This run uses the ASAP7 PDK with modified .lib files. The gates' delay, capacitance and power values were changed, so the results differ from those of the original ASAP7. The other PDK files (.lef, .gds, wire RC) are unchanged.

### src/rtl/tdm_demux10_if.sv
// Bundle of the serial input stream and the demultiplexed outputs of tdm_demux10.
// The master drives the stream and the slave is the demultiplexer.
interface tdm_demux10_if;
  logic       IN;
  logic       VALID;
  logic       SYNC;
  logic       MODE;
  logic [3:0] S;
  logic [9:0] OUT;
  logic [3:0] SLOT;
  logic       FRAME_DONE;
  logic       ERR;

  modport master (
    output IN, VALID, SYNC, MODE, S,
    input  OUT, SLOT, FRAME_DONE, ERR
  );

  modport slave (
    input  IN, VALID, SYNC, MODE, S,
    output OUT, SLOT, FRAME_DONE, ERR
  );
endinterface

### src/rtl/tdm_demux10.sv
// Ten-line demultiplexer for a serial TDM stream: addressed writes via S, or
// framed scan distribution with SYNC, slot tracking and a frame-complete strobe.
module tdm_demux10 #(
  parameter logic [9:0] OUT_RESET = 10'b0000000000
) (
  input logic         CLK,
  input logic         RST,
  tdm_demux10_if.slave bus
);

  typedef enum logic {
    IDLE,
    RUN
  } state_t;

  state_t     state_q, state_d;
  logic [3:0] slot_q, slot_d;
  logic [8:0] shadow_q, shadow_d;
  logic [9:0] out_q, out_d;
  logic       frameDone_q, frameDone_d;
  logic       err_q, err_d;

  // State register; reset overrides every other input in the same cycle.
  always_ff @(posedge CLK) begin
    if (RST) begin
      state_q     <= IDLE;
      slot_q      <= 4'd0;
      shadow_q    <= 9'd0;
      out_q       <= OUT_RESET;
      frameDone_q <= 1'b0;
      err_q       <= 1'b0;
    end else begin
      state_q     <= state_d;
      slot_q      <= slot_d;
      shadow_q    <= shadow_d;
      out_q       <= out_d;
      frameDone_q <= frameDone_d;
      err_q       <= err_d;
    end
  end

  // Partial scan frames live only in the shadow; OUT moves on the slot-9 bit.
  always_comb begin
    state_d     = state_q;
    slot_d      = slot_q;
    shadow_d    = shadow_q;
    out_d       = out_q;
    frameDone_d = 1'b0;
    err_d       = 1'b0;

    if (!bus.MODE) begin
      state_d = IDLE;
      slot_d  = 4'd0;
      if (bus.VALID) begin
        if (bus.S <= 4'd9) begin
          out_d[bus.S] = bus.IN;
        end else begin
          err_d = 1'b1;
        end
      end
    end else if (bus.VALID) begin
      unique case (state_q)
        IDLE: begin
          if (bus.SYNC) begin
            shadow_d[0] = bus.IN;
            slot_d      = 4'd1;
            state_d     = RUN;
          end
        end
        RUN: begin
          if (bus.SYNC) begin
            // A sync anywhere but slot 0 restarts the frame and flags it.
            err_d       = (slot_q != 4'd0);
            shadow_d[0] = bus.IN;
            slot_d      = 4'd1;
          end else if (slot_q == 4'd0) begin
            err_d   = 1'b1;
            state_d = IDLE;
          end else if (slot_q == 4'd9) begin
            out_d       = {bus.IN, shadow_q};
            frameDone_d = 1'b1;
            slot_d      = 4'd0;
          end else begin
            shadow_d[slot_q] = bus.IN;
            slot_d           = slot_q + 4'd1;
          end
        end
        default: state_d = IDLE;
      endcase
    end
  end

  assign bus.OUT        = out_q;
  assign bus.SLOT       = slot_q;
  assign bus.FRAME_DONE = frameDone_q;
  assign bus.ERR        = err_q;

endmodule

### src/flat_wrapper.sv
// flat-port wrapper written by rule: the top's interface ports become plain ports
module tdm_demux10_flat 
#(
  parameter logic [9:0] OUT_RESET = 10'b0000000000
)
  (CLK, RST, bus_IN, bus_VALID, bus_SYNC, bus_MODE, bus_S, bus_OUT, bus_SLOT, bus_FRAME_DONE, bus_ERR);
  tdm_demux10_if bus_i ();
  input logic CLK;
  input logic RST;
  input wire logic [$bits(bus_i.IN)-1:0] bus_IN;
  input wire logic [$bits(bus_i.VALID)-1:0] bus_VALID;
  input wire logic [$bits(bus_i.SYNC)-1:0] bus_SYNC;
  input wire logic [$bits(bus_i.MODE)-1:0] bus_MODE;
  input wire logic [$bits(bus_i.S)-1:0] bus_S;
  output wire logic [$bits(bus_i.OUT)-1:0] bus_OUT;
  output wire logic [$bits(bus_i.SLOT)-1:0] bus_SLOT;
  output wire logic [$bits(bus_i.FRAME_DONE)-1:0] bus_FRAME_DONE;
  output wire logic [$bits(bus_i.ERR)-1:0] bus_ERR;
  assign bus_i.IN = bus_IN;
  assign bus_i.VALID = bus_VALID;
  assign bus_i.SYNC = bus_SYNC;
  assign bus_i.MODE = bus_MODE;
  assign bus_i.S = bus_S;
  assign bus_OUT = bus_i.OUT;
  assign bus_SLOT = bus_i.SLOT;
  assign bus_FRAME_DONE = bus_i.FRAME_DONE;
  assign bus_ERR = bus_i.ERR;
  tdm_demux10 #(.OUT_RESET(OUT_RESET)) u_core (.CLK(CLK), .RST(RST), .bus(bus_i));
endmodule
### config.mk
export PLATFORM = asap7
export DESIGN_NAME = tdm_demux10_flat
export DESIGN_NICKNAME = d
export VERILOG_FILES = /design/src/rtl/tdm_demux10_if.sv /design/src/rtl/tdm_demux10.sv /design/src/flat_wrapper.sv
export SDC_FILE = /design/constraint.sdc
export NUM_CORES = 1
export LEC_CHECK = 0
export ABC_AREA = 1
export BC_NLDM_LIB_FILES = /design/modified/asap7sc7p5t_AO_RVT_FF_nldm_211120.lib /design/modified/asap7sc7p5t_INVBUF_RVT_FF_nldm_220122.lib /design/modified/asap7sc7p5t_OA_RVT_FF_nldm_211120.lib /design/modified/asap7sc7p5t_SIMPLE_RVT_FF_nldm_211120.lib /design/modified/asap7sc7p5t_SEQ_RVT_FF_nldm_220123.lib
export BUFFER_PORTS_ARGS = -buffer_cell BUFx2_ASAP7_75t_R
export CORE_MARGIN = 1
export CORE_UTILIZATION = 55
export CORNER = BC
export CTS_BUF_LIST = BUFx4_ASAP7_75t_R BUFx8_ASAP7_75t_R
export CTS_CLUSTER_SIZE = 14
export DETAILED_ROUTE_END_ITERATION = 8
export GPL_TIMING_DRIVEN = 0
export PLACE_DENSITY = 0.8
export SYNTH_ARGS = -nofsm -noshare
export SYNTH_HDL_FRONTEND = slang
export SYNTH_SLANG_ARGS = --single-unit
### constraint.sdc
# times in ps, capacitances in fF
create_clock -name CLK -period 385 [get_ports CLK]
set_clock_uncertainty 10 [all_clocks]
set_input_delay 19.25 -clock CLK [delete_from_list [all_inputs] [get_ports CLK]]
set_output_delay 19.25 -clock CLK [all_outputs]
set_load 1 [all_outputs]
### asap7_excerpts/config.mk
# From asap7/config.mk (excerpt)
# A value set with ?= is a default, which the design's own settings replace.
export DONT_USE_CELLS          = *x1p*_ASAP7* *xp*_ASAP7*
export DONT_USE_CELLS          += SDF* ICG*
export MIN_ROUTING_LAYER       ?= M2
export MIN_CLK_ROUTING_LAYER   ?= M4
export MAX_ROUTING_LAYER       ?= M7
### asap7_excerpts/tech.lef
# From asap7/lef/asap7_tech_1x_201209.lef (excerpt)
LAYER M2
  TYPE ROUTING ;
  DIRECTION HORIZONTAL ;
  WIDTH 0.018 ;
  PITCH 0.045 0.036 ;
END M2
LAYER M3
  TYPE ROUTING ;
  DIRECTION VERTICAL ;
  PITCH 0.036 ;
  WIDTH 0.018 ;
END M3
LAYER M4
  TYPE ROUTING ;
  DIRECTION HORIZONTAL ;
  PITCH 0.048 ;
  WIDTH 0.024 ;
END M4
LAYER M5
  TYPE ROUTING ;
  DIRECTION VERTICAL ;
  PITCH 0.048 ;
  WIDTH 0.024 ;
END M5
LAYER M6
  TYPE ROUTING ;
  DIRECTION HORIZONTAL ;
  PITCH 0.064 ;
  WIDTH 0.032 ;
END M6
LAYER M7
  TYPE ROUTING ;
  DIRECTION VERTICAL ;
  PITCH 0.064 ;
  WIDTH 0.032 ;
  TYPE ROUTING ;
  DIRECTION VERTICAL ;
END M7
# From asap7/lef/asap7sc7p5t_28_R_1x_220121a.lef (excerpt)
SITE asap7sc7p5t
  CLASS CORE ;
  SIZE 0.054 BY 0.270 ;
END asap7sc7p5t
### asap7_excerpts/setRC.tcl
# From asap7/setRC.tcl (excerpt)
# Resistance in kohm and capacitance in fF, per um of wire. Final timing uses extracted values instead.
set_layer_rc -layer M2 -resistance 4.62311E-02 -capacitance 1.84542E-01
set_layer_rc -layer M3 -resistance 3.63251E-02 -capacitance 1.53955E-01
set_layer_rc -layer M4 -resistance 2.03083E-02 -capacitance 1.89434E-01
set_layer_rc -layer M5 -resistance 1.93005E-02 -capacitance 1.71593E-01
set_layer_rc -layer M6 -resistance 1.18619E-02 -capacitance 1.76146E-01
set_layer_rc -layer M7 -resistance 1.25311E-02 -capacitance 1.47030E-01
set_wire_rc -signal -resistance 3.23151E-02 -capacitance 1.73323E-01
set_wire_rc -clock -resistance 5.13971E-02 -capacitance 1.44549E-01
### asap7_excerpts/modified/cells.lib
/* modified .lib: these are not the original PDK's values */
/* An excerpt, not the whole library; the values are the modified ones that the flow read. Cells:
   for some kinds of gate, the type with the most total area after synthesis of run 1. It also
   covers part of the worst setup path after layout of run 1. Delay tables are given for some arcs
   of that path, cut to the rows and columns near its slews and loads. Further tables are examples,
   with their first few index points only. All files have the units and conditions of the first.
   Other cells, attributes and tables are omitted. */
/* /design/modified/asap7sc7p5t_AO_RVT_FF_nldm_211120.lib (modified) */
library (asap7sc7p5t_AO_RVT_FF_nldm_211120) {
  delay_model : table_lookup;
  capacitive_load_unit (1,ff);
  leakage_power_unit : "1pW";
  time_unit : "1ps";
  voltage_unit : "1V";
  input_threshold_pct_fall : 50;
  input_threshold_pct_rise : 50;
  nom_voltage : 0.77;
  output_threshold_pct_fall : 50;
  output_threshold_pct_rise : 50;
  slew_lower_threshold_pct_fall : 10;
  slew_lower_threshold_pct_rise : 10;
  slew_upper_threshold_pct_fall : 90;
  slew_upper_threshold_pct_rise : 90;
  lu_table_template (delay_template_7x7_x1) {
    variable_1 : input_net_transition;
    variable_2 : total_output_net_capacitance;
  }
  power_lut_template (power_template_7x7_x1) {
    variable_1 : input_transition_time;
    variable_2 : total_output_net_capacitance;
  }
  cell (AO21x1_ASAP7_75t_R) {
    area : 0.08748;
    pin (Y) {
      direction : output;
      function : "(A1 * A2) + (B)";
      timing () {
        related_pin : "A1";
        timing_sense : positive_unate;
        timing_type : combinational;
        cell_fall (delay_template_7x7_x1) {
          index_1 ("10, 20");
          index_2 ("0.72, 1.44, 2.88");
          values ( \
            "10.3947, 11.8353, 14.3353", \
            "12.2931, 13.7455, 16.2502" \
          );
        }
      }
    }
    pin (A1) {
      direction : input;
      capacitance : 0.607608;
      rise_capacitance : 0.607608;
      fall_capacitance : 0.599365;
    }
    pin (A2) {
      direction : input;
      capacitance : 0.62149;
      rise_capacitance : 0.62149;
      fall_capacitance : 0.621321;
    }
    pin (B) {
      direction : input;
      capacitance : 0.621774;
      rise_capacitance : 0.614282;
      fall_capacitance : 0.621774;
    }
  }
  cell (AOI21x1_ASAP7_75t_R) {
    area : 0.11664;
    leakage_power () {
      value : 37.1646;
    }
    pin (Y) {
      direction : output;
      function : "(!A1 * !B) + (!A2 * !B)";
      internal_power () {
        related_pin : "B";
        when : "(!A1 * !A2)";
        rise_power (power_template_7x7_x1) {
          index_1 ("5, 10, 20");
          index_2 ("0.36, 0.72");
          values ( \
            "0.272832, 0.276849", \
            "0.268241, 0.270469", \
            "0.271806, 0.272604" \
          );
        }
      }
    }
    pin (A1) {
      direction : input;
      capacitance : 1.21499;
      rise_capacitance : 1.19881;
      fall_capacitance : 1.21499;
    }
    pin (A2) {
      direction : input;
      capacitance : 1.06797;
      rise_capacitance : 1.06706;
      fall_capacitance : 1.06797;
    }
    pin (B) {
      direction : input;
      capacitance : 1.21679;
      rise_capacitance : 1.21679;
      fall_capacitance : 1.21435;
    }
  }
}
/* /design/modified/asap7sc7p5t_INVBUF_RVT_FF_nldm_220122.lib (modified) */
library (asap7sc7p5t_INVBUF_RVT_FF_nldm_211120) {
  lu_table_template (delay_template_7x7_x1) {
    variable_1 : input_net_transition;
    variable_2 : total_output_net_capacitance;
  }
  cell (BUFx2_ASAP7_75t_R) {
    area : 0.0729;
    leakage_power () {
      value : 39.1404;
    }
    pin (Y) {
      direction : output;
      function : "A";
    }
    pin (A) {
      direction : input;
      capacitance : 0.490486;
      rise_capacitance : 0.490486;
      fall_capacitance : 0.4902;
    }
  }
  cell (BUFx6f_ASAP7_75t_R) {
    area : 0.1458;
    pin (Y) {
      direction : output;
      function : "A";
      timing () {
        related_pin : "A";
        timing_sense : positive_unate;
        timing_type : combinational;
        cell_fall (delay_template_7x7_x1) {
          index_1 ("5, 10, 20");
          index_2 ("2.88, 5.76, 11.52, 23.04");
          values ( \
            "12.4784, 14.2235, 17.1561, 22.3583", \
            "14.3007, 16.033, 18.9872, 24.1789", \
            "17.5914, 19.3506, 22.2507, 27.4395" \
          );
        }
      }
    }
    pin (A) {
      direction : input;
      capacitance : 1.13319;
      rise_capacitance : 1.13319;
      fall_capacitance : 1.13018;
    }
  }
  cell (INVx1_ASAP7_75t_R) {
    area : 0.04374;
    leakage_power () {
      value : 13.3726;
    }
    pin (Y) {
      direction : output;
      function : "!A";
    }
    pin (A) {
      direction : input;
      capacitance : 0.663205;
      rise_capacitance : 0.663168;
      fall_capacitance : 0.663205;
    }
  }
  cell (INVx4_ASAP7_75t_R) {
    area : 0.08748;
    pin (Y) {
      direction : output;
      function : "!A";
      timing () {
        related_pin : "A";
        timing_sense : negative_unate;
        timing_type : combinational;
        cell_fall (delay_template_7x7_x1) {
          index_1 ("20, 40");
          index_2 ("5.76, 11.52");
          values ( \
            "7.65717, 10.9955", \
            "9.79694, 14.2521" \
          );
        }
      }
    }
    pin (A) {
      direction : input;
      capacitance : 2.5155;
      rise_capacitance : 2.5155;
      fall_capacitance : 2.51192;
    }
  }
}
/* /design/modified/asap7sc7p5t_OA_RVT_FF_nldm_211120.lib (modified) */
library (asap7sc7p5t_OA_RVT_FF_nldm_211120) {
  lu_table_template (delay_template_7x7_x1) {
    variable_1 : input_net_transition;
    variable_2 : total_output_net_capacitance;
  }
  cell (OAI21x1_ASAP7_75t_R) {
    area : 0.11664;
    leakage_power () {
      value : 44.8716;
    }
    pin (Y) {
      direction : output;
      function : "(!A1 * !A2) + (!B)";
      timing () {
        related_pin : "A1";
        timing_sense : negative_unate;
        timing_type : combinational;
        cell_rise (delay_template_7x7_x1) {
          index_1 ("5, 10, 20");
          index_2 ("0.72, 1.44");
          values ( \
            "5.56559, 6.96423", \
            "6.66455, 8.04124", \
            "8.49859, 10.2014" \
          );
        }
      }
    }
    pin (A1) {
      direction : input;
      capacitance : 1.11529;
      rise_capacitance : 1.11529;
      fall_capacitance : 1.10243;
    }
    pin (A2) {
      direction : input;
      capacitance : 0.971028;
      rise_capacitance : 0.969849;
      fall_capacitance : 0.971028;
    }
    pin (B) {
      direction : input;
      capacitance : 1.241;
      rise_capacitance : 1.24044;
      fall_capacitance : 1.241;
    }
  }
}
/* /design/modified/asap7sc7p5t_SIMPLE_RVT_FF_nldm_211120.lib (modified) */
library (asap7sc7p5t_SIMPLE_RVT_FF_nldm_250407) {
  lu_table_template (delay_template_7x7) {
    variable_1 : input_net_transition;
    variable_2 : total_output_net_capacitance;
  }
  power_lut_template (power_template_7x7) {
    variable_1 : input_transition_time;
    variable_2 : total_output_net_capacitance;
  }
  cell (AND4x1_ASAP7_75t_R) {
    area : 0.10206;
    cell_leakage_power : 29.2075;
    leakage_power () {
      value : 29.2075;
    }
    pin (Y) {
      direction : output;
      function : "(A * B * C * D)";
      timing () {
        related_pin : "A";
        timing_sense : positive_unate;
        timing_type : combinational;
        cell_rise (delay_template_7x7) {
          index_1 ("5, 10");
          index_2 ("0.72, 1.44, 2.88");
          values ( \
            "14.2757, 16.4397, 20.0723", \
            "15.1439, 17.3069, 20.9304" \
          );
        }
      }
    }
    pin (A) {
      direction : input;
      capacitance : 0.651014;
      rise_capacitance : 0.649824;
      fall_capacitance : 0.651014;
    }
    pin (B) {
      direction : input;
      capacitance : 0.60772;
      rise_capacitance : 0.60772;
      fall_capacitance : 0.597283;
    }
    pin (C) {
      direction : input;
      capacitance : 0.60599;
      rise_capacitance : 0.60599;
      fall_capacitance : 0.594626;
    }
    pin (D) {
      direction : input;
      capacitance : 0.623755;
      rise_capacitance : 0.623755;
      fall_capacitance : 0.61167;
    }
  }
  cell (NAND2x2_ASAP7_75t_R) {
    area : 0.1458;
    pin (Y) {
      direction : output;
      function : "(!A) + (!B)";
      timing () {
        related_pin : "B";
        timing_sense : negative_unate;
        timing_type : combinational;
        cell_rise (delay_template_7x7) {
          index_1 ("10, 20, 40");
          index_2 ("2.88, 5.76, 11.52");
          values ( \
            "7.9331, 11.1007, 17.2519", \
            "10.2422, 13.7602, 19.9317", \
            "13.5114, 18.1292, 25.3626" \
          );
        }
      }
    }
    pin (A) {
      direction : input;
      capacitance : 2.35098;
      rise_capacitance : 2.35098;
      fall_capacitance : 2.28053;
    }
    pin (B) {
      direction : input;
      capacitance : 2.48837;
      rise_capacitance : 2.4841;
      fall_capacitance : 2.48837;
    }
  }
  cell (NAND3x1_ASAP7_75t_R) {
    area : 0.16038;
    cell_leakage_power : 82.9639;
    leakage_power () {
      value : 82.9639;
    }
    pin (Y) {
      direction : output;
      function : "(!A) + (!B) + (!C)";
      internal_power () {
        related_pin : "C";
        rise_power (power_template_7x7) {
          index_1 ("5, 10");
          index_2 ("0.72, 1.44, 2.88");
          values ( \
            "1.27623, 1.27869, 1.28011", \
            "1.25596, 1.25825, 1.26382" \
          );
        }
      }
    }
    pin (A) {
      direction : input;
      capacitance : 1.59116;
      rise_capacitance : 1.58622;
      fall_capacitance : 1.59116;
    }
    pin (B) {
      direction : input;
      capacitance : 1.5478;
      rise_capacitance : 1.5478;
      fall_capacitance : 1.49753;
    }
    pin (C) {
      direction : input;
      capacitance : 1.49342;
      rise_capacitance : 1.49342;
      fall_capacitance : 1.43776;
    }
  }
  cell (NOR2x1_ASAP7_75t_R) {
    area : 0.08748;
    cell_leakage_power : 19.7253;
    leakage_power () {
      value : 19.7253;
    }
    pin (Y) {
      direction : output;
      function : "(!A * !B)";
    }
    pin (A) {
      direction : input;
      capacitance : 1.08944;
      rise_capacitance : 1.05275;
      fall_capacitance : 1.08944;
    }
    pin (B) {
      direction : input;
      capacitance : 1.10419;
      rise_capacitance : 1.10419;
      fall_capacitance : 1.10223;
    }
  }
  cell (NOR2x2_ASAP7_75t_R) {
    area : 0.1458;
    pin (Y) {
      direction : output;
      function : "(!A * !B)";
      timing () {
        related_pin : "A";
        timing_sense : negative_unate;
        timing_type : combinational;
        cell_fall (delay_template_7x7) {
          index_1 ("10, 20");
          index_2 ("1.44, 2.88");
          values ( \
            "8.44666, 10.2645", \
            "10.7156, 13.02" \
          );
        }
      }
    }
    pin (A) {
      direction : input;
      capacitance : 2.10831;
      rise_capacitance : 2.03878;
      fall_capacitance : 2.10831;
    }
    pin (B) {
      direction : input;
      capacitance : 2.22658;
      rise_capacitance : 2.22658;
      fall_capacitance : 2.22236;
    }
  }
  cell (OR4x1_ASAP7_75t_R) {
    area : 0.10206;
    cell_leakage_power : 48.486;
    leakage_power () {
      value : 48.486;
    }
    pin (Y) {
      direction : output;
      function : "(A) + (B) + (C) + (D)";
      timing () {
        related_pin : "A";
        timing_sense : positive_unate;
        timing_type : combinational;
        cell_rise (delay_template_7x7) {
          index_1 ("5, 10, 20");
          index_2 ("0.72, 1.44");
          values ( \
            "7.45113, 8.98959", \
            "8.51577, 10.0561", \
            "9.98334, 11.5544" \
          );
        }
      }
    }
    pin (A) {
      direction : input;
      capacitance : 0.729192;
      rise_capacitance : 0.729192;
      fall_capacitance : 0.727472;
    }
    pin (B) {
      direction : input;
      capacitance : 0.681146;
      rise_capacitance : 0.66838;
      fall_capacitance : 0.681146;
    }
    pin (C) {
      direction : input;
      capacitance : 0.679691;
      rise_capacitance : 0.665629;
      fall_capacitance : 0.679691;
    }
    pin (D) {
      direction : input;
      capacitance : 0.699792;
      rise_capacitance : 0.684504;
      fall_capacitance : 0.699792;
    }
  }
}
/* /design/modified/asap7sc7p5t_SEQ_RVT_FF_nldm_220123.lib (modified) */
library (asap7sc7p5t_SEQ_RVT_FF_nldm_220123) {
  lu_table_template (delay_template_7x7) {
    variable_1 : input_net_transition;
    variable_2 : total_output_net_capacitance;
  }
  power_lut_template (passive_power_template_7x1) {
    variable_1 : input_transition_time;
  }
  cell (DFFHQNx1_ASAP7_75t_R) {
    area : 0.2916;
    leakage_power () {
      value : 72.335;
    }
    pin (QN) {
      direction : output;
      function : "IQN";
      timing () {
        related_pin : "CLK";
        timing_sense : non_unate;
        timing_type : rising_edge;
        cell_rise (delay_template_7x7) {
          index_1 ("5, 10, 20");
          index_2 ("2.88, 5.76, 11.52");
          values ( \
            "39.9809, 48.5505, 63.5513", \
            "41.4279, 50.0167, 65.0299", \
            "43.8705, 52.4415, 67.4411" \
          );
        }
      }
    }
    pin (CLK) {
      direction : input;
      capacitance : 0.438488;
      rise_capacitance : 0.434657;
      fall_capacitance : 0.438488;
      internal_power () {
        when : "(!D * !QN)";
        fall_power (passive_power_template_7x1) {
          index_1 ("5, 10");
          values ( \
            "0.927021, 0.919538" \
          );
        }
      }
    }
    pin (D) {
      direction : input;
      capacitance : 0.521934;
      rise_capacitance : 0.521934;
      fall_capacitance : 0.520175;
    }
    ff (IQN,IQNN) {
      clocked_on : "CLK";
      next_state : "!D";
    }
  }
}
Results with the modified .lib:
* After elaboration in Yosys (flattened, before gate mapping)
Index checks and enable logic that the tools add are counted.
** Operators by class
- Reduce and logical (&&, ||, !) cells :: 11
- Equality and inequality tests :: 8
- Magnitude comparators :: 5
- Add/sub/neg operators :: 1
- Muxes and demuxes :: 36
- Bitwise operators :: 6
** Operator list (count)
- 2-to-1 mux 10 bit :: 8
- 2-to-1 mux 1 bit :: 17
- 2-to-1 mux 4 bit :: 4
- AND reduction 6 bit :: 2
- bitwise mux 10 bit :: 1
- less-than comparator 4 x 5 -> 1 bit, second input constant :: 2
- bitwise mux 9 bit :: 1
- demux 1 bit (select 4 bit) :: 2
- >= comparator 4 x 1 -> 1 bit, second input constant :: 2
- one-hot mux 4 bit (2 select lines) :: 1
- inequality test 2 bit, second input constant :: 3
- inequality test 3 bit, second input constant :: 2
- inverter 1 bit :: 6
- OR reduction 6 bit :: 1
- AND reduction 5 bit :: 1
- adder 4 x 1 -> 4 bit, second input constant :: 1
- equality test 4 bit, second input constant :: 1
- <= comparator 4 bit, second input constant :: 1
- zero test 4 bit :: 1
- inequality test 2 x 1 -> 1 bit, second input constant :: 2
- one-hot mux 1 bit (2 select lines) :: 2
- nonzero test 4 bit :: 1
- AND reduction 3 bit :: 1
- logical AND 1 bit :: 2
- other kinds (2) :: 2
** Storage, ports and cells
- Output and inout port bits :: 16
- Bits of input ports :: 10
- Word-level logic and storage cells :: 74
- Bits in registers :: 26

* Longest topological paths before layout
Gate-level depths: netlist of run 1.
- Depth in word-level cells :: 9
- Gate-level depth with buffers :: 8
- Mapped depth without buffers :: 8

* Least setup slack after synthesis of run 1
OpenSTA, ideal clock, no wires.
- Kind :: register to register
- Start :: reg u_core.slot_q[0] (netlist: u_core.bus.SLOT[0])
- End :: reg u_core.out_q[0] (netlist: u_core.bus.OUT[0])
- Path slack :: 235.6 ps
- Data required time :: 360.5 ps
- Buffers on the path :: 1
- Arrival time :: 124.9 ps
- Setup time :: 14.5 ps
- Cell stages (with the launch flop) :: 9
- Cell sequence :: DFFHQNx1 -> INVx4 -> NAND2x2 -> NOR2x2 -> NAND2x1 -> AOI21x1 -> BUFx6f -> AO21x1 -> AOI21x1
** On the way
- Word-level cells in the longest chain between the ends :: 3
** RTL lines
- start: declaration :: line tdm_demux10.sv:17 : logic [3:0] slot_q, slot_d;
- start signal: assignment :: line tdm_demux10.sv:34 : slot_q <= slot_d;
- equality test 4 bit / zero test 4 bit (equally long branches) :: line tdm_demux10.sv:79, tdm_demux10.sv:76
- inequality test 2 x 1 -> 1 bit (no line) / inequality test 2 bit (equally long branches)
- AND reduction 6 bit (no line) (*)
- end signal: assignment :: line tdm_demux10.sv:36 : out_q <= out_d;
- end: declaration :: line tdm_demux10.sv:19 : logic [9:0] out_q, out_d;
Every way passes the cells marked *; elsewhere a longest branch is shown, timed or not.
A chain may end at the register's enable or synchronous reset.

* Final worst setup path of run 1
- Start :: reg u_core.slot_q[0] (netlist: u_core.bus.SLOT[0])
- End :: reg u_core.out_q[3] (netlist: u_core.bus.OUT[3])
Same word-level chain as after synthesis.

* The excerpt's cells in the synthesized netlist of run 1
** Cells by type
- DFFHQNx1 :: count 26, area 7.582 sq um
- AOI21x1 :: count 23, area 2.683 sq um
- AO21x1 :: count 28, area 2.449 sq um
- NAND3x1 :: count 12, area 1.925 sq um
- INVx1 :: count 37, area 1.618 sq um
- NOR2x1 :: count 14, area 1.225 sq um
- OAI21x1 :: count 8, area 0.933 sq um
- AND4x1 :: count 8, area 0.816 sq um
- BUFx2 :: count 5, area 0.364 sq um
- BUFx6f :: count 2, area 0.292 sq um
- NAND2x2 :: count 2, area 0.292 sq um
- NOR2x2 :: count 1, area 0.146 sq um
- OR4x1 :: count 1, area 0.102 sq um
- INVx4 :: count 1, area 0.087 sq um
- other types (14) :: count 49, area 5.103 sq um
- all cells :: count 217, area 25.617 sq um

* Slew, load and delay along the final worst setup path of run 1
Loads are pin plus wire capacitance. Wire resistance can move a delay away from a plain table lookup.
** Start of the path
- Kind :: register to register
- Launch clock arrival :: 42.3 ps
** Arcs
- DFFHQNx1 :: timing arc CLK -> QN, edges rise -> rise, wire delay to the input 0.0 ps, input transition 19.8 ps, fanout 4, load 5.36 fF, arc delay 51.1 ps
- INVx4 :: timing arc A -> Y, edges rise -> fall, wire delay to the input 0.3 ps, input transition 38.4 ps, fanout 5, load 5.94 fF, arc delay 9.5 ps
- NAND2x2 :: timing arc B -> Y, edges fall -> rise, wire delay to the input 0.6 ps, input transition 12.9 ps, fanout 4, load 6.21 fF, arc delay 12.0 ps
- NOR2x2 :: timing arc A -> Y, edges rise -> fall, wire delay to the input 0.6 ps, input transition 19.5 ps, fanout 2, load 2.24 fF, arc delay 11.8 ps
- NAND2x1 :: timing arc B -> Y, edges fall -> rise, wire delay to the input 0.3 ps, input transition 12.7 ps, fanout 1, load 1.67 fF, arc delay 8.9 ps
- AOI21x1 :: timing arc A2 -> Y, edges rise -> fall, wire delay to the input 0.2 ps, input transition 12.4 ps, fanout 2, load 3.42 fF, arc delay 8.5 ps
- BUFx6f :: timing arc A -> Y, edges fall -> fall, wire delay to the input 0.2 ps, input transition 14.2 ps, fanout 10, load 7.99 fF, arc delay 17.7 ps
- AO21x1 :: timing arc A1 -> Y, edges fall -> fall, wire delay to the input 2.3 ps, input transition 13.9 ps, fanout 1, load 1.38 fF, arc delay 12.4 ps
- AOI21x1 :: timing arc A1 -> Y, edges fall -> rise, wire delay to the input 0.1 ps, input transition 6.9 ps, fanout 1, load 0.81 fF, arc delay 5.0 ps
** End of the path
- Arrival time :: 184.0 ps
- Data required time :: 410.6 ps
- Path slack :: 226.6 ps

Results with the modified .lib:
==> results of run 1 <==
[metal layers]
layer / wire length [µm] / part of all wire / vias up / GRT usage
M1: - / - / 803 / -
M2: 177 / 0.38 / 1028 / 0.171
M3: 232 / 0.50 / 97 / 0.161
M4: 36 / 0.078 / 24 / 0.0202
M5: 16 / 0.035 / 0 / 0.0239
M6: 0 / 0 / 0 / 0
M7: 0 / 0 / - / 0
[cell usage in the layout (no fill, tap or decap)]
master                synthesis  routed
AOI211x1_ASAP7_75t_R          2       2
AOI21x1_ASAP7_75t_R          23      23
OR4x1_ASAP7_75t_R             1       1
BUFx6f_ASAP7_75t_R            2       2
BUFx3_ASAP7_75t_R             1       1
BUFx4f_ASAP7_75t_R            1       1
BUFx12f_ASAP7_75t_R           1       1
AOI221x1_ASAP7_75t_R          1       1
AND4x1_ASAP7_75t_R            8       8
NAND2x2_ASAP7_75t_R           2       2
NOR2x2_ASAP7_75t_R            1       1
OAI21x1_ASAP7_75t_R           8       8
BUFx4_ASAP7_75t_R             0       3
DFFHQNx1_ASAP7_75t_R         26      26
NOR3x1_ASAP7_75t_R            1       1
NOR2x1_ASAP7_75t_R           14      14
NAND2x1_ASAP7_75t_R          15      15
AO32x1_ASAP7_75t_R            8       8
BUFx2_ASAP7_75t_R             5      39
OA21x2_ASAP7_75t_R            2       2
AO21x2_ASAP7_75t_R            1       1
AO21x1_ASAP7_75t_R           28      28
INVx2_ASAP7_75t_R             3       3
INVx4_ASAP7_75t_R             1       1
AND3x1_ASAP7_75t_R            5       5
INVx1_ASAP7_75t_R            37      37
AND2x4_ASAP7_75t_R            1       1
NAND3x1_ASAP7_75t_R          12      12
AND2x2_ASAP7_75t_R            7       7
[cell type report]
cell class | count | area, µm²
Inverter | 41 | 1.88
Fill cell | 254 | 13.9
Timing Repair Buffer | 34 | 2.48
Multi-Input combinational cell | 140 | 15.0
Tap cell | 48 | 1.40
Clock buffer | 3 | 0.306
Sequential cell | 26 | 7.58
Buffer | 10 | 1.12
[where the power goes]
part / switching (µW) / internal, µW / total (µW)
logic: 22.6 / 12.2 / 34.8
registers: 0.751 / 130 / 131
clock network: 27.9 / 17.8 / 45.7
[worst max path at each step]
stage	startpoint	end	slack [ps]	cells past startpoint
floorplan	u_core.bus.SLOT[0]	u_core.bus.OUT[0]	236	8
global placement	u_core.bus.SLOT[0]	u_core.bus.OUT[7]	227	8
detailed placement	u_core.bus.SLOT[0]	u_core.bus.OUT[3]	226	8
CTS	u_core.bus.SLOT[0]	u_core.bus.OUT[3]	229	8
global route	u_core.bus.SLOT[0]	u_core.bus.OUT[3]	220	8
finish	u_core.bus.SLOT[0]	u_core.bus.OUT[3]	227	8
[through the flow]
step | util | area (µm²) | total power, µW | hold WS, ps
after global placement | 0.656 | 28.7 | 168 | 24.7
after floorplan | - | 25.6 | 162 | 13.1
after global routing | 0.681 | 29.8 | 214 | 2.59
after CTS | 0.681 | 29.8 | 211 | 1.14
after detailed placement | 0.656 | 28.7 | 168 | 24.8
final | 0.681 | 29.8 | 211 | 1.95
[kinds of logic after synthesis]
group / synth area share
compound gates: 0.307
buf+inv: 0.117
flops: 0.296
simple gates: 0.280
[registers in the layout (all words and copies together) (netlist names)]
signal	cells
u_core.bus.OUT	10
u_core.shadow_q	9
u_core.bus.SLOT	4
u_core.bus.FRAME_DONE	1
u_core.bus.ERR	1
u_core.state_q	1
[repair_timing]
item                                   CTS  global route
endpoints found under the hold margin   20             0
setup endpoints to repair                0             0
hold buffers                            11             0
setup buffers                            0             0
[worst min-delay path, cell delays in order]
cell	delay, ps
BUFx2_ASAP7_75t_R	14
NOR2x1_ASAP7_75t_R	11
AO32x1_ASAP7_75t_R	12
NAND3x1_ASAP7_75t_R	7
AOI21x1_ASAP7_75t_R	4
==> results.txt, run 1 <==
----------------------------------------------------
[STA]
  F_max ... approximately 6.3 GHz
  Final TNS setup ... 0 ps
  Fraction of the cycle the final worst path needs ... 0.411
  Final setup viols ... 0
  Max-slew violation total from the final report ... 0
  Final hold violation count ... 0
  Worst Slack Setup Final ... 227 ps
  Clock period minus final worst setup slack ... 158 ps
  Setup repair after global routing missed its margin ... no
  Actual transition at the worst max-transition pin ... 51.7 ps
  Normalized max-slew margin ... 0.838

[Yosys]
  Library cells used by synthesis ... 28
  Share of flip-flops with an asynchronous set or reset after synthesis ... 0
  Synth Cell Area ... 25.6 µm²
  Library cell with the largest summed area after synthesis ... DFFHQNx1_ASAP7_75t_R
  Cell types with the largest area share after synthesis ... DFFHQNx1_ASAP7_75t_R 30%, AOI21x1_ASAP7_75t_R 10%, AO21x1_ASAP7_75t_R 9.6%
  Main flop type after synthesis ... DFFHQNx1_ASAP7_75t_R
  Sequential share of the synthesized area ... 0.296
  Area share of the leading cell type in the synthesized netlist ... 0.296
  Synth warnings ... 1
  Cell count after synthesis ... 217
  Yosys reg bits ... 26
  Mean cell area of the mapped netlist ... approximately 0.12 µm²
  Top cells by instance count after synthesis ... 37 x INVx1_ASAP7_75t_R, 28 x AO21x1_ASAP7_75t_R, 26 x DFFHQNx1_ASAP7_75t_R
  Library cell with the highest instance count after synthesis ... INVx1_ASAP7_75t_R
  Post-Syn Nets ... about 230

[Clock tree]
  Number of sinks on the clock net ... 26
  Cells resized by post-CTS repair ... 0
  Cell at the root of the clock tree ... BUFx4_ASAP7_75t_R
  Buffer depth of the longest clock path ... 2
  Clock tree from TritonCTS ... done
  Total number of H-tree levels ... 1
  Clk slew on worst S/H paths ... 20 ps
  Latest clock arrival within the worst-skew pair ... 42 ps
  Number of CTS-inserted buffers ... 3

[Worst setup path]
  Number of buffers and inverters on the critical path ... 2
  Highest fanout seen on the critical path ... 10
  Slowest cell delay on critical path ... about 51 ps
  Worst endpoint data arrival time ... 184 ps
  Startpoint of the lowest-slack register-to-register path ... u_core.bus.SLOT[0]
  Slack of the worst reg-to-reg path ... 227 ps
  Crit Reg-Reg Endpoint ... u_core.bus.OUT[3]
  Crit path required time ... 411 ps
  Family with the most delay on the worst path ... flip-flops
  Worst Reg2Reg Path Length in Cells ... 8
  Cell type of the slowest stage on the worst timing path ... DFFHQNx1_ASAP7_75t_R
  Worst setup path class ... flop to flop
  Kind of capture point of the worst setup path ... flop
  Critical-path cell list ... INVx4 > NAND2x2 > NOR2x2 > NAND2x1 > AOI21x1 > BUFx6f > AO21x1 > AOI21x1
  Worst Setup Start Kind ... flop
  Crit path top cell by count ... AOI21x1_ASAP7_75t_R

[Cells and area]
  Post-layout net count ... 266
  Non-filler cells in the finished layout ... 302
  Synth-to-layout area growth ... 16.3%
  Antenna Diode Count ... 0
  Share of post-route cells with drive strength above 1 ... 0.256

[Routing]
  Routed wire length per instance ... 1.53 µm
  Total wire length after detailed routing ... 463 µm
  Routed vias/inst ... ~6.5
  DR iter-0 viols ... 44
  Remaining design rule violation count ... 0
  Via count ... ~2000
  Detailed-router iteration count before antenna repair ... 4
  Post-detailed-route count of antenna-violating nets ... 0

[Global route]
  Wire length of the first global-routing pass ... 796 µm
  All-layer global routing usage ... 0.0780
  Vias in the first global route ... 1893
  Final global-route overflow total ... 0
  Largest net degree at the start of global routing ... 14

[Worst hold path]
  Worst hold path class ... input pin to flop
  HP Start ... bus_S[2]
  Worst Hold Path Cells ... 5
  End point of the worst hold path ... u_core.bus.OUT[8]

[Placement]
  Total instance count after detailed placement ... 288
  Final weighted congestion in routability-driven placement ... just under 0.5
  HPWL reported at the end of detailed placement ... 362 µm
  Number of buffers inserted by port buffering ... 23
  Setup WS pre-CTS ... 226 ps

[Floorplanning]
  Total number of placement rows ... 24
  Die X-Extent ... 8.82 µm
  Die Footprint ... 77.9 µm²
  Initial Utilization ... 0.586
  Die Y-Extent ... just under 9 µm
  Core Region ... ~44 µm²
  Number of top-level design ports ... 26

[Flow run]
  Total of max-cap violations ... 0

[Status]
  Run status ... complete, no violations

[Power and ir drop]
  Maximum VDD drop ... 0.00156 V
  Power per Cell Area ... 7080 nW/µm²
  Cell leakage power ... 0.00909 µW

----------------------------------------------------
Note: power is estimated with default switching activity, not from simulation.
==> run 2: changes to the inputs <==
--- a/config.mk
+++ b/config.mk
@@ -9,13 +9,13 @@
 export BC_NLDM_LIB_FILES = /design/modified/asap7sc7p5t_AO_RVT_FF_nldm_211120.lib /design/modified/asap7sc7p5t_INVBUF_RVT_FF_nldm_220122.lib /design/modified/asap7sc7p5t_OA_RVT_FF_nldm_211120.lib /design/modified/asap7sc7p5t_SIMPLE_RVT_FF_nldm_211120.lib /design/modified/asap7sc7p5t_SEQ_RVT_FF_nldm_220123.lib
 export BUFFER_PORTS_ARGS = -buffer_cell BUFx2_ASAP7_75t_R
 export CORE_MARGIN = 1
-export CORE_UTILIZATION = 55
+export CORE_UTILIZATION = 54
 export CORNER = BC
 export CTS_BUF_LIST = BUFx4_ASAP7_75t_R BUFx8_ASAP7_75t_R
 export CTS_CLUSTER_SIZE = 14
 export DETAILED_ROUTE_END_ITERATION = 8
 export GPL_TIMING_DRIVEN = 0
-export PLACE_DENSITY = 0.8
+export PLACE_DENSITY = 0.82
 export SYNTH_ARGS = -nofsm -noshare
 export SYNTH_HDL_FRONTEND = slang
 export SYNTH_SLANG_ARGS = --single-unit
==> constraint.sdc (replaced) <==
# times in ps, capacitances in fF
create_clock -name CLK -period 143 [get_ports CLK]
set_clock_uncertainty 10 [all_clocks]
set_input_delay 7.15 -clock CLK [delete_from_list [all_inputs] [get_ports CLK]]
set_output_delay 7.15 -clock CLK [all_outputs]
set_load 1 [all_outputs]
Results with the modified .lib:
==> run 2 against run 1 <==
Against the previous run:
- sequential share of layout area fell by 2.4 points
- count of clock-buffer cells in the layout stayed put
- first-iteration DRC count fell by 34%
- largest cell class unchanged
- non-clock buffer count increased by 33
- the run now ends with setup timing unresolved
==> results.txt, run 2 (synthesis gave the netlist of run 1 again) <==
----------------------------------------------------
[Flow run]
  Total of max-cap violations ... 0 (unchanged)

[Placement]
  Number of buffers inserted by port buffering ... 23 (unchanged)
  Final weighted congestion in routability-driven placement ... 0.497 (was 0.495)
  HPWL reported at the end of detailed placement ... 346 µm (was 362 µm)
  Setup WS pre-CTS ... -11.6 ps (was 226 ps)

[Cells and area]
  Post-layout net count ... 300 (was 266)
  Synth-to-layout area growth ... 28.9% (was 16.3%)
  Share of post-route cells with drive strength above 1 ... 0.363 (was 0.256)
  Multi-input gate area in the final layout ... 15.5 µm² (was 15.0 µm²)
  Flip-flop and latch area ... 7.61 µm² (was 7.58 µm²)
  Layout Utilization ... 0.713 (was 0.681)
  Layout fillers ... 213 (was 254)
  Number of flip-flops in the largest register ... 10 (unchanged)
  Most common library cell in the layout ignoring fill and taps ... BUFx2_ASAP7_75t_R (unchanged)
  Antenna Diode Count ... 0 (unchanged)
  Commonest cells after routing, fill and taps aside ... 61 x BUFx2_ASAP7_75t_R, 37 x INVx1_ASAP7_75t_R, 28 x AO21x1_ASAP7_75t_R, 24 x AOI21x1_ASAP7_75t_R, 24 x DFFHQNx1_ASAP7_75t_R (was 39 x BUFx2_ASAP7_75t_R, 37 x INVx1_ASAP7_75t_R, 28 x AO21x1_ASAP7_75t_R, 26 x DFFHQNx1_ASAP7_75t_R, 23 x AOI21x1_ASAP7_75t_R)

[Worst setup path]
  Cell type of the slowest stage on the worst timing path ... DFFHQNx1_ASAP7_75t_R (unchanged)
  Worst setup path class ... flop to flop (unchanged)
  Slowest cell delay on critical path ... 44 ps (was 51 ps)
  Crit Reg-Reg Endpoint ... u_core.bus.OUT[9] (was u_core.bus.OUT[3])
  Worst Setup Start Kind ... flop (unchanged)
  Highest fanout seen on the critical path ... 10 (unchanged)
  Kind of capture point of the worst setup path ... flop (unchanged)
  Slack of the worst reg-to-reg path ... -5 ps (was 227 ps)
  Worst Reg2Reg Path Length in Cells ... 8 (unchanged)
  Family with the most delay on the worst path ... flip-flops (unchanged)
  Critical-path cell list ... INVx2 > NAND2x2 > NOR2x2 > NAND2x1 > AOI21x1 > BUFx6f > AO21x1 > AOI21x1 (was INVx4 > NAND2x2 > NOR2x2 > NAND2x1 > AOI21x1 > BUFx6f > AO21x1 > AOI21x1)
  Worst endpoint data arrival time ... 174 ps (was 184 ps)
  Crit path required time ... 169 ps (was 411 ps)
  Crit path top cell by count ... AOI21x1_ASAP7_75t_R (unchanged)
  Startpoint of the lowest-slack register-to-register path ... u_core.bus.SLOT[3] (was u_core.bus.SLOT[0])
  Number of buffers and inverters on the critical path ... 2 (unchanged)

[Routing]
  Remaining design rule violation count ... 0 (unchanged)
  Routed M2 length ... 188 µm (was 177 µm)
  Routed vias/inst ... 6.35 (was 6.46)
  Post-detailed-route count of antenna-violating nets ... 0 (unchanged)
  Detailed-router iteration count before antenna repair ... 3 (was 4)
  Total M4 wirelength after detailed routing ... 44 µm (was 36 µm)
  M3 wire length ... 274 µm (was 232 µm)
  Highest Signal Layer ... M5 (unchanged)
  DR iter-0 viols ... 29 (was 44)
  Via count ... 2151 (was 1952)
  Routed wire length per instance ... 1.55 µm (was 1.53 µm)
  Total wire length after detailed routing ... 526 µm (was 463 µm)

[Clock tree]
  Total number of H-tree levels ... 1 (unchanged)
  Cell at the root of the clock tree ... BUFx4_ASAP7_75t_R (unchanged)
  Clk slew on worst S/H paths ... 23 ps (was 20 ps)
  Buffer depth of the longest clock path ... 2 (unchanged)
  Latest clock arrival within the worst-skew pair ... 43 ps (was 42 ps)
  Clock tree from TritonCTS ... done (unchanged)
  Number of CTS-inserted buffers ... 3 (unchanged)
  Number of sinks on the clock net ... 26 (unchanged)

[Power and ir drop]
  Cell leakage power ... 0.0106 µW (was 0.00909 µW)
  Power consumption ... 598 µW (was 211 µW)
  Power per Cell Area ... 18100 nW/µm² (was 7080 nW/µm²)
  Maximum VDD drop ... 0.00470 V (was 0.00156 V)

[Floorplanning]
  Total number of placement rows ... 25 (was 24)
  Die X-Extent ... 8.89 µm (was 8.82 µm)
  Core Region ... 46.3 µm² (was 43.7 µm²)
  Number of top-level design ports ... 26 (unchanged)
  Die Footprint ... 79.0 µm² (was 77.9 µm²)
  Initial Utilization ... 0.553 (was 0.586)
  Die Y-Extent ... 8.89 µm (was 8.82 µm)

[Worst hold path]
  Worst hold path class ... input pin to flop (unchanged)
  End point of the worst hold path ... u_core.bus.ERR (was u_core.bus.OUT[8])
  HP Start ... bus_MODE (was bus_S[2])
  Worst Hold Path Cells ... 6 (was 5)

[STA]
  Fraction of the cycle the final worst path needs ... 1.03 (was 0.411)
  Max-slew violation total from the final report ... 0 (unchanged)
  Actual transition at the worst max-transition pin ... 55.5 ps (was 51.7 ps)
  Worst Slack Setup Final ... -4.81 ps (was 227 ps)
  Normalized max-slew margin ... 0.827 (was 0.838)
  Setup repair after global routing missed its margin ... yes (was no)
  Worst hold slack across all endpoints ... 0.345 ps (was 1.95 ps)
  Final hold violation count ... 0 (unchanged)
  Clock period minus final worst setup slack ... 148 ps (was 158 ps)
  Final setup viols ... 12 (was 0)
  F_max ... 6.77 GHz (was 6.31 GHz)

[Global route]
  All-layer global routing usage ... 0.0827 (was 0.0780)
  Wire length of the first global-routing pass ... 839 µm (was 796 µm)
  Largest net degree at the start of global routing ... 16 (was 14)
  Vias in the first global route ... 1974 (was 1893)
  Final global-route overflow total ... 0 (unchanged)

[Status]
  Violations in the final reports ... setup timing
  Run status ... complete, but fails checks (was complete, no violations)

----------------------------------------------------
run 2: changes by cell type in the layout (fill, tap and decap cells not counted), moves of 2 or more:
| cell | delta |
|---|---|
| BUFx2_ASAP7_75t_R | +22 |
| BUFx3_ASAP7_75t_R | +11 |
| DFFHQNx1_ASAP7_75t_R | -2 |
| DFFHQNx2_ASAP7_75t_R | +2 |
| NAND2x1_ASAP7_75t_R | -2 |
| NAND2x2_ASAP7_75t_R | +2 |
run 2: area by class of cell:
| class | instances | area share |
|---|---|---|
| tap | 50 | 0.0442 |
| buffer | 10 | 0.0340 |
| clock inverter | 1 | 0.00221 |
| timing repair buffer | 67 | 0.153 |
| inverter | 41 | 0.0570 |
| sequential | 26 | 0.231 |
| multi-input combinational | 141 | 0.470 |
| clock buffer | 3 | 0.00928 |
run 2: metrics by stage:
step | instance area, µm² | TNS (ps) | instances
after CTS | 32.2 | -16.3 | 333
after detailed placement | 28.8 | -164 | 290
final | 33.0 | -37.9 | 339
after global routing | 33.0 | -98.3 | 339
after floorplan | 25.7 | -32.1 | 217
after global placement | 28.8 | -137 | 290
run 2: worst reg2reg max path: cells and delay by family, from the launching register on:
family | cells | stage delay (ps)
and+or+nand+nor | 3 | 31
DFF | 1 | 44
buffers and inverters | 2 | 29
AOI/OAI and AO/OA | 3 | 28
run 2: repair_timing:
action                                 4_1_cts  5_1_grt
endpoints found under the hold margin       26        0
pin swaps                                    1        8
setup buffers                                6        5
gates resized for setup                      2        3
hold buffers                                33        0
setup endpoints to repair                   18       20
cloned                                       0        1
run 2: layer usage:
| layer | up-vias | global-route usage |
|---|---|---|
| M3 | 132 | 0.183 |
| M5 | 0 | 0.0244 |
| M6 | 0 | 0 |
| M1 | 873 | - |
| M2 | 1121 | 0.171 |
| M7 | - | 0 |
| M4 | 25 | 0.0190 |
run 2: where the power goes:
group	total (µW)	switching [µW]	internal [µW]	leakage, µW
registers	351	1.68	349	0.00210
clock network	134	82.5	51.2	0.000123
logic	113	67.5	45.9	0.00835
total	598	152	446	0.0106
run 2: how the worst max path moves through the flow:
stage                       start  slack [ps]                 to  cells after the start
2_1_floorplan  u_core.bus.SLOT[0]          -3  u_core.bus.OUT[0]                      8
3_3_place_gp   u_core.bus.SLOT[0]         -10  u_core.bus.OUT[7]                      8
3_5_place_dp   u_core.bus.SLOT[0]         -12  u_core.bus.OUT[7]                      8
4_1_cts        u_core.bus.SLOT[0]          -2  u_core.bus.OUT[8]                      8
5_1_grt        u_core.bus.SLOT[3]          -9  u_core.bus.OUT[3]                      8
6_report       u_core.bus.SLOT[3]          -5  u_core.bus.OUT[9]                      8
==> run 3: changes to the inputs <==
--- a/config.mk
+++ b/config.mk
@@ -7,15 +7,16 @@
 export LEC_CHECK = 0
 export ABC_AREA = 1
 export BC_NLDM_LIB_FILES = /design/modified/asap7sc7p5t_AO_RVT_FF_nldm_211120.lib /design/modified/asap7sc7p5t_INVBUF_RVT_FF_nldm_220122.lib /design/modified/asap7sc7p5t_OA_RVT_FF_nldm_211120.lib /design/modified/asap7sc7p5t_SIMPLE_RVT_FF_nldm_211120.lib /design/modified/asap7sc7p5t_SEQ_RVT_FF_nldm_220123.lib
-export BUFFER_PORTS_ARGS = -buffer_cell BUFx2_ASAP7_75t_R
 export CORE_MARGIN = 1
-export CORE_UTILIZATION = 54
+export CORE_UTILIZATION = 55
 export CORNER = BC
 export CTS_BUF_LIST = BUFx4_ASAP7_75t_R BUFx8_ASAP7_75t_R
 export CTS_CLUSTER_SIZE = 14
 export DETAILED_ROUTE_END_ITERATION = 8
+export DONT_BUFFER_PORTS = 1
+export GPL_ROUTABILITY_DRIVEN = 0
 export GPL_TIMING_DRIVEN = 0
-export PLACE_DENSITY = 0.82
+export PLACE_DENSITY = 0.78
 export SYNTH_ARGS = -nofsm -noshare
 export SYNTH_HDL_FRONTEND = slang
 export SYNTH_SLANG_ARGS = --single-unit
Results with the modified .lib:
==> run 3 against run 2 <==
Against the previous run:
- the flow still finishes with violations (setup timing)
- global-route usage about the same
- non-clock buffer count decreased by 14
- flip-flop and latch count unchanged
- sequential share of layout area increased by 0.86 points
- critical endpoint is now u_core.bus.OUT[1]
- via count decreased by 3.7%
- setup slack got worse by 1.9 ps
- die area decreased by 1.4%
- wire length decreased by 4.9%
- highest routed layer unchanged
- core utilization increased by 1.5 points
- register-to-register slack got worse by 2 ps
- total power decreased by 0.62%
==> results.txt, run 3 (synthesis gave the netlist of run 1 again) <==
----------------------------------------------------
[Status]
  Run status ... complete, but fails checks (unchanged)
  Violations in the final reports ... setup timing (unchanged)

[Cells and area]
  Commonest cells after routing, fill and taps aside ... 46 x BUFx2_ASAP7_75t_R, 37 x INVx1_ASAP7_75t_R, 28 x AO21x1_ASAP7_75t_R, 24 x AOI21x1_ASAP7_75t_R, 24 x DFFHQNx1_ASAP7_75t_R (was 61 x BUFx2_ASAP7_75t_R, 37 x INVx1_ASAP7_75t_R, 28 x AO21x1_ASAP7_75t_R, 24 x AOI21x1_ASAP7_75t_R, 24 x DFFHQNx1_ASAP7_75t_R)
  Share of post-route cells with drive strength above 1 ... 0.324 (was 0.363)
  Number of flip-flops in the largest register ... 10 (unchanged)
  Multi-input gate area in the final layout ... 15.3 µm² (was 15.5 µm²)
  Most common library cell in the layout ignoring fill and taps ... BUFx2_ASAP7_75t_R (unchanged)
  Layout fillers ... 212 (was 213)
  Antenna Diode Count ... 0 (unchanged)
  Post-layout net count ... 286 (was 300)
  Summed area of non-filler cells in the final layout ... 31.8 µm² (was 33.0 µm²)
  Synth-to-layout area growth ... 24.2% (was 28.9%)
  Flip-flop and latch area ... 7.61 µm² (unchanged)
  Non-filler cells in the finished layout ... 323 (was 339)
  Layout Utilization ... 0.728 (was 0.713)

[Clock tree]
  Cell at the root of the clock tree ... BUFx4_ASAP7_75t_R (unchanged)
  Total number of H-tree levels ... 1 (unchanged)
  Number of sinks on the clock net ... 26 (unchanged)
  Clk slew on worst S/H paths ... 21 ps (was 23 ps)
  Buffer depth of the longest clock path ... 2 (unchanged)
  Number of CTS-inserted buffers ... 3 (unchanged)
  Clock tree from TritonCTS ... done (unchanged)
  Latest clock arrival within the worst-skew pair ... 43 ps (about the same)

[STA]
  F_max ... 6.68 GHz (was 6.77 GHz)
  Normalized max-slew margin ... 0.835 (was 0.827)
  Max-slew violation total from the final report ... 0 (unchanged)
  Fraction of the cycle the final worst path needs ... 1.05 (was 1.03)
  Actual transition at the worst max-transition pin ... 52.9 ps (was 55.5 ps)
  Final hold violation count ... 0 (unchanged)
  Clock period minus final worst setup slack ... 150 ps (was 148 ps)
  Worst Slack Setup Final ... -6.68 ps (was -4.81 ps)
  Setup repair after global routing missed its margin ... yes (unchanged)
  Final setup viols ... 14 (was 12)

[Worst setup path]
  Startpoint of the lowest-slack register-to-register path ... u_core.bus.SLOT[0] (was u_core.bus.SLOT[3])
  Highest fanout seen on the critical path ... 10 (unchanged)
  CP endpoint ... u_core.bus.OUT[1] (was u_core.bus.OUT[9])
  Kind of capture point of the worst setup path ... flop (unchanged)
  Worst setup path class ... flop to flop (unchanged)
  Worst setup path startpoint ... u_core.bus.SLOT[0] (was u_core.bus.SLOT[3])
  Worst endpoint data arrival time ... 176 ps (was 174 ps)
  Slack of the worst reg-to-reg path ... -7 ps (was -5 ps)
  Worst Setup Start Kind ... flop (unchanged)
  Crit path required time ... 169 ps (about the same)
  Crit Reg-Reg Endpoint ... u_core.bus.OUT[1] (was u_core.bus.OUT[9])
  Worst Reg2Reg Path Length in Cells ... 8 (unchanged)

[Floorplanning]
  Die Y-Extent ... 8.82 µm (was 8.89 µm)
  Die Footprint ... 77.9 µm² (was 79.0 µm²)
  Die X-Extent ... 8.82 µm (was 8.89 µm)
  Initial Utilization ... 0.586 (was 0.553)
  Core Region ... 43.7 µm² (was 46.3 µm²)
  Number of top-level design ports ... 26 (unchanged)
  Total number of placement rows ... 24 (was 25)

[Placement]
  Number of buffers inserted by port buffering ... 0 (was 23)
  Total instance count after detailed placement ... 265 (was 290)
  Setup WS pre-CTS ... -11.9 ps (was -11.6 ps)
  HPWL reported at the end of detailed placement ... 340 µm (was 346 µm)
  Placed cell area ... 27.1 µm² (was 28.8 µm²)

[Routing]
  Routed vias/inst ... 6.41 (was 6.35)
  Post-detailed-route count of antenna-violating nets ... 0 (unchanged)
  DR iter-0 viols ... 41 (was 29)
  Remaining design rule violation count ... 0 (unchanged)
  Detailed-router iteration count before antenna repair ... 4 (was 3)
  Routed wire length per instance ... 1.55 µm (about the same)
  Via count ... 2072 (was 2151)
  Total wire length after detailed routing ... 500 µm (was 526 µm)

[Global route]
  Vias in the first global route ... 1952 (was 1974)
  All-layer global routing usage ... 0.0830 (was 0.0827)
  Final global-route overflow total ... 0 (unchanged)
  Wire length of the first global-routing pass ... 847 µm (was 839 µm)
  Largest net degree at the start of global routing ... 16 (unchanged)

[Power and ir drop]
  Cell leakage power ... 0.0101 µW (was 0.0106 µW)
  Power per Cell Area ... 18700 nW/µm² (was 18100 nW/µm²)
  Power consumption ... 594 µW (was 598 µW)
  Maximum VDD drop ... 0.00465 V (was 0.00470 V)

[Worst hold path]
  Worst hold path class ... input pin to flop (unchanged)

[Flow run]
  Total of max-cap violations ... 0 (unchanged)

----------------------------------------------------
[run 3: cell count changes in the layout (fill, tap and decap cells not counted)]
cell and delta:
BUFx6f_ASAP7_75t_R +1, NAND3x2_ASAP7_75t_R -1, BUFx2_ASAP7_75t_R -15, NAND3x1_ASAP7_75t_R +1, INVx3_ASAP7_75t_R +1, NOR2x2_ASAP7_75t_R -1
INVx2_ASAP7_75t_R -1, NOR2x1_ASAP7_75t_R +1
[run 3: worst max-delay path, stage by stage, from the launching register on]
cell and delay (ps):
DFFHQNx2_ASAP7_75t_R 48, INVx4_ASAP7_75t_R 9, NAND2x2_ASAP7_75t_R 10, NOR2x2_ASAP7_75t_R 9, NAND2x1_ASAP7_75t_R 9, AOI21x1_ASAP7_75t_R 9, BUFx6f_ASAP7_75t_R 18, AO21x1_ASAP7_75t_R 12
AOI21x1_ASAP7_75t_R 5
[run 3: cell type report]
type | instances | area share
Buffer | 10 | 0.0353
Clock buffer | 3 | 0.00962
Clock inverter | 1 | 0.00229
Inverter | 41 | 0.0596
Multi-Input combinational cell | 141 | 0.481
Sequential cell | 26 | 0.239
Tap cell | 48 | 0.0440
Timing Repair Buffer | 53 | 0.129
[run 3: where the power goes]
group	total, µW	switching (µW)	internal, µW
registers	351	1.69	349
clock network	131	80.1	51.2
logic	112	66.4	45.7
total	594	148	446
[run 3: routing by layer]
metal / part of all wire / global-route usage / routed length (µm) / up-vias
M2: 0.38 / 0.174 / 190 / 1101
M6: 0 / 0 / 0 / 0
M3: 0.51 / 0.180 / 257 / 106
M5: 0.032 / 0.0251 / 16 / 0
M4: 0.070 / 0.0192 / 35 / 19
M1: - / - / - / 846
M7: 0 / 0 / 0 / -
[run 3: how the worst min path moves through the flow]
stage / from / to / slack, ps / depth (start not counted)
5_1_grt: bus_VALID / u_core.bus.SLOT[2] / 3 / 5
4_1_cts: bus_VALID / u_core.bus.SLOT[2] / 2 / 5
2_1_floorplan: bus_VALID / u_core.bus.ERR / 1 / 2
3_3_place_gp: bus_VALID / u_core.bus.ERR / 4 / 2
3_5_place_dp: bus_VALID / u_core.bus.ERR / 4 / 2
6_report: bus_VALID / u_core.bus.SLOT[2] / 3 / 5
[run 3: repair_timing]
item	4_1_cts	5_1_grt
gates cloned	1	0
pin swaps	3	9
hold buffers	42	0
setup buffers	4	7
setup endpoints to repair	17	20
hold endpoints to repair	26	0
resized for setup	2	4
[run 3: through the flow]
stage,setup TNS [ps],hold WS [ps]
after floorplan,-32.1,0.994
after global placement,-163,3.74
after detailed placement,-166,4.00
after CTS,-33.6,2.23
after global routing,-153,2.87
final,-60.6,2.59
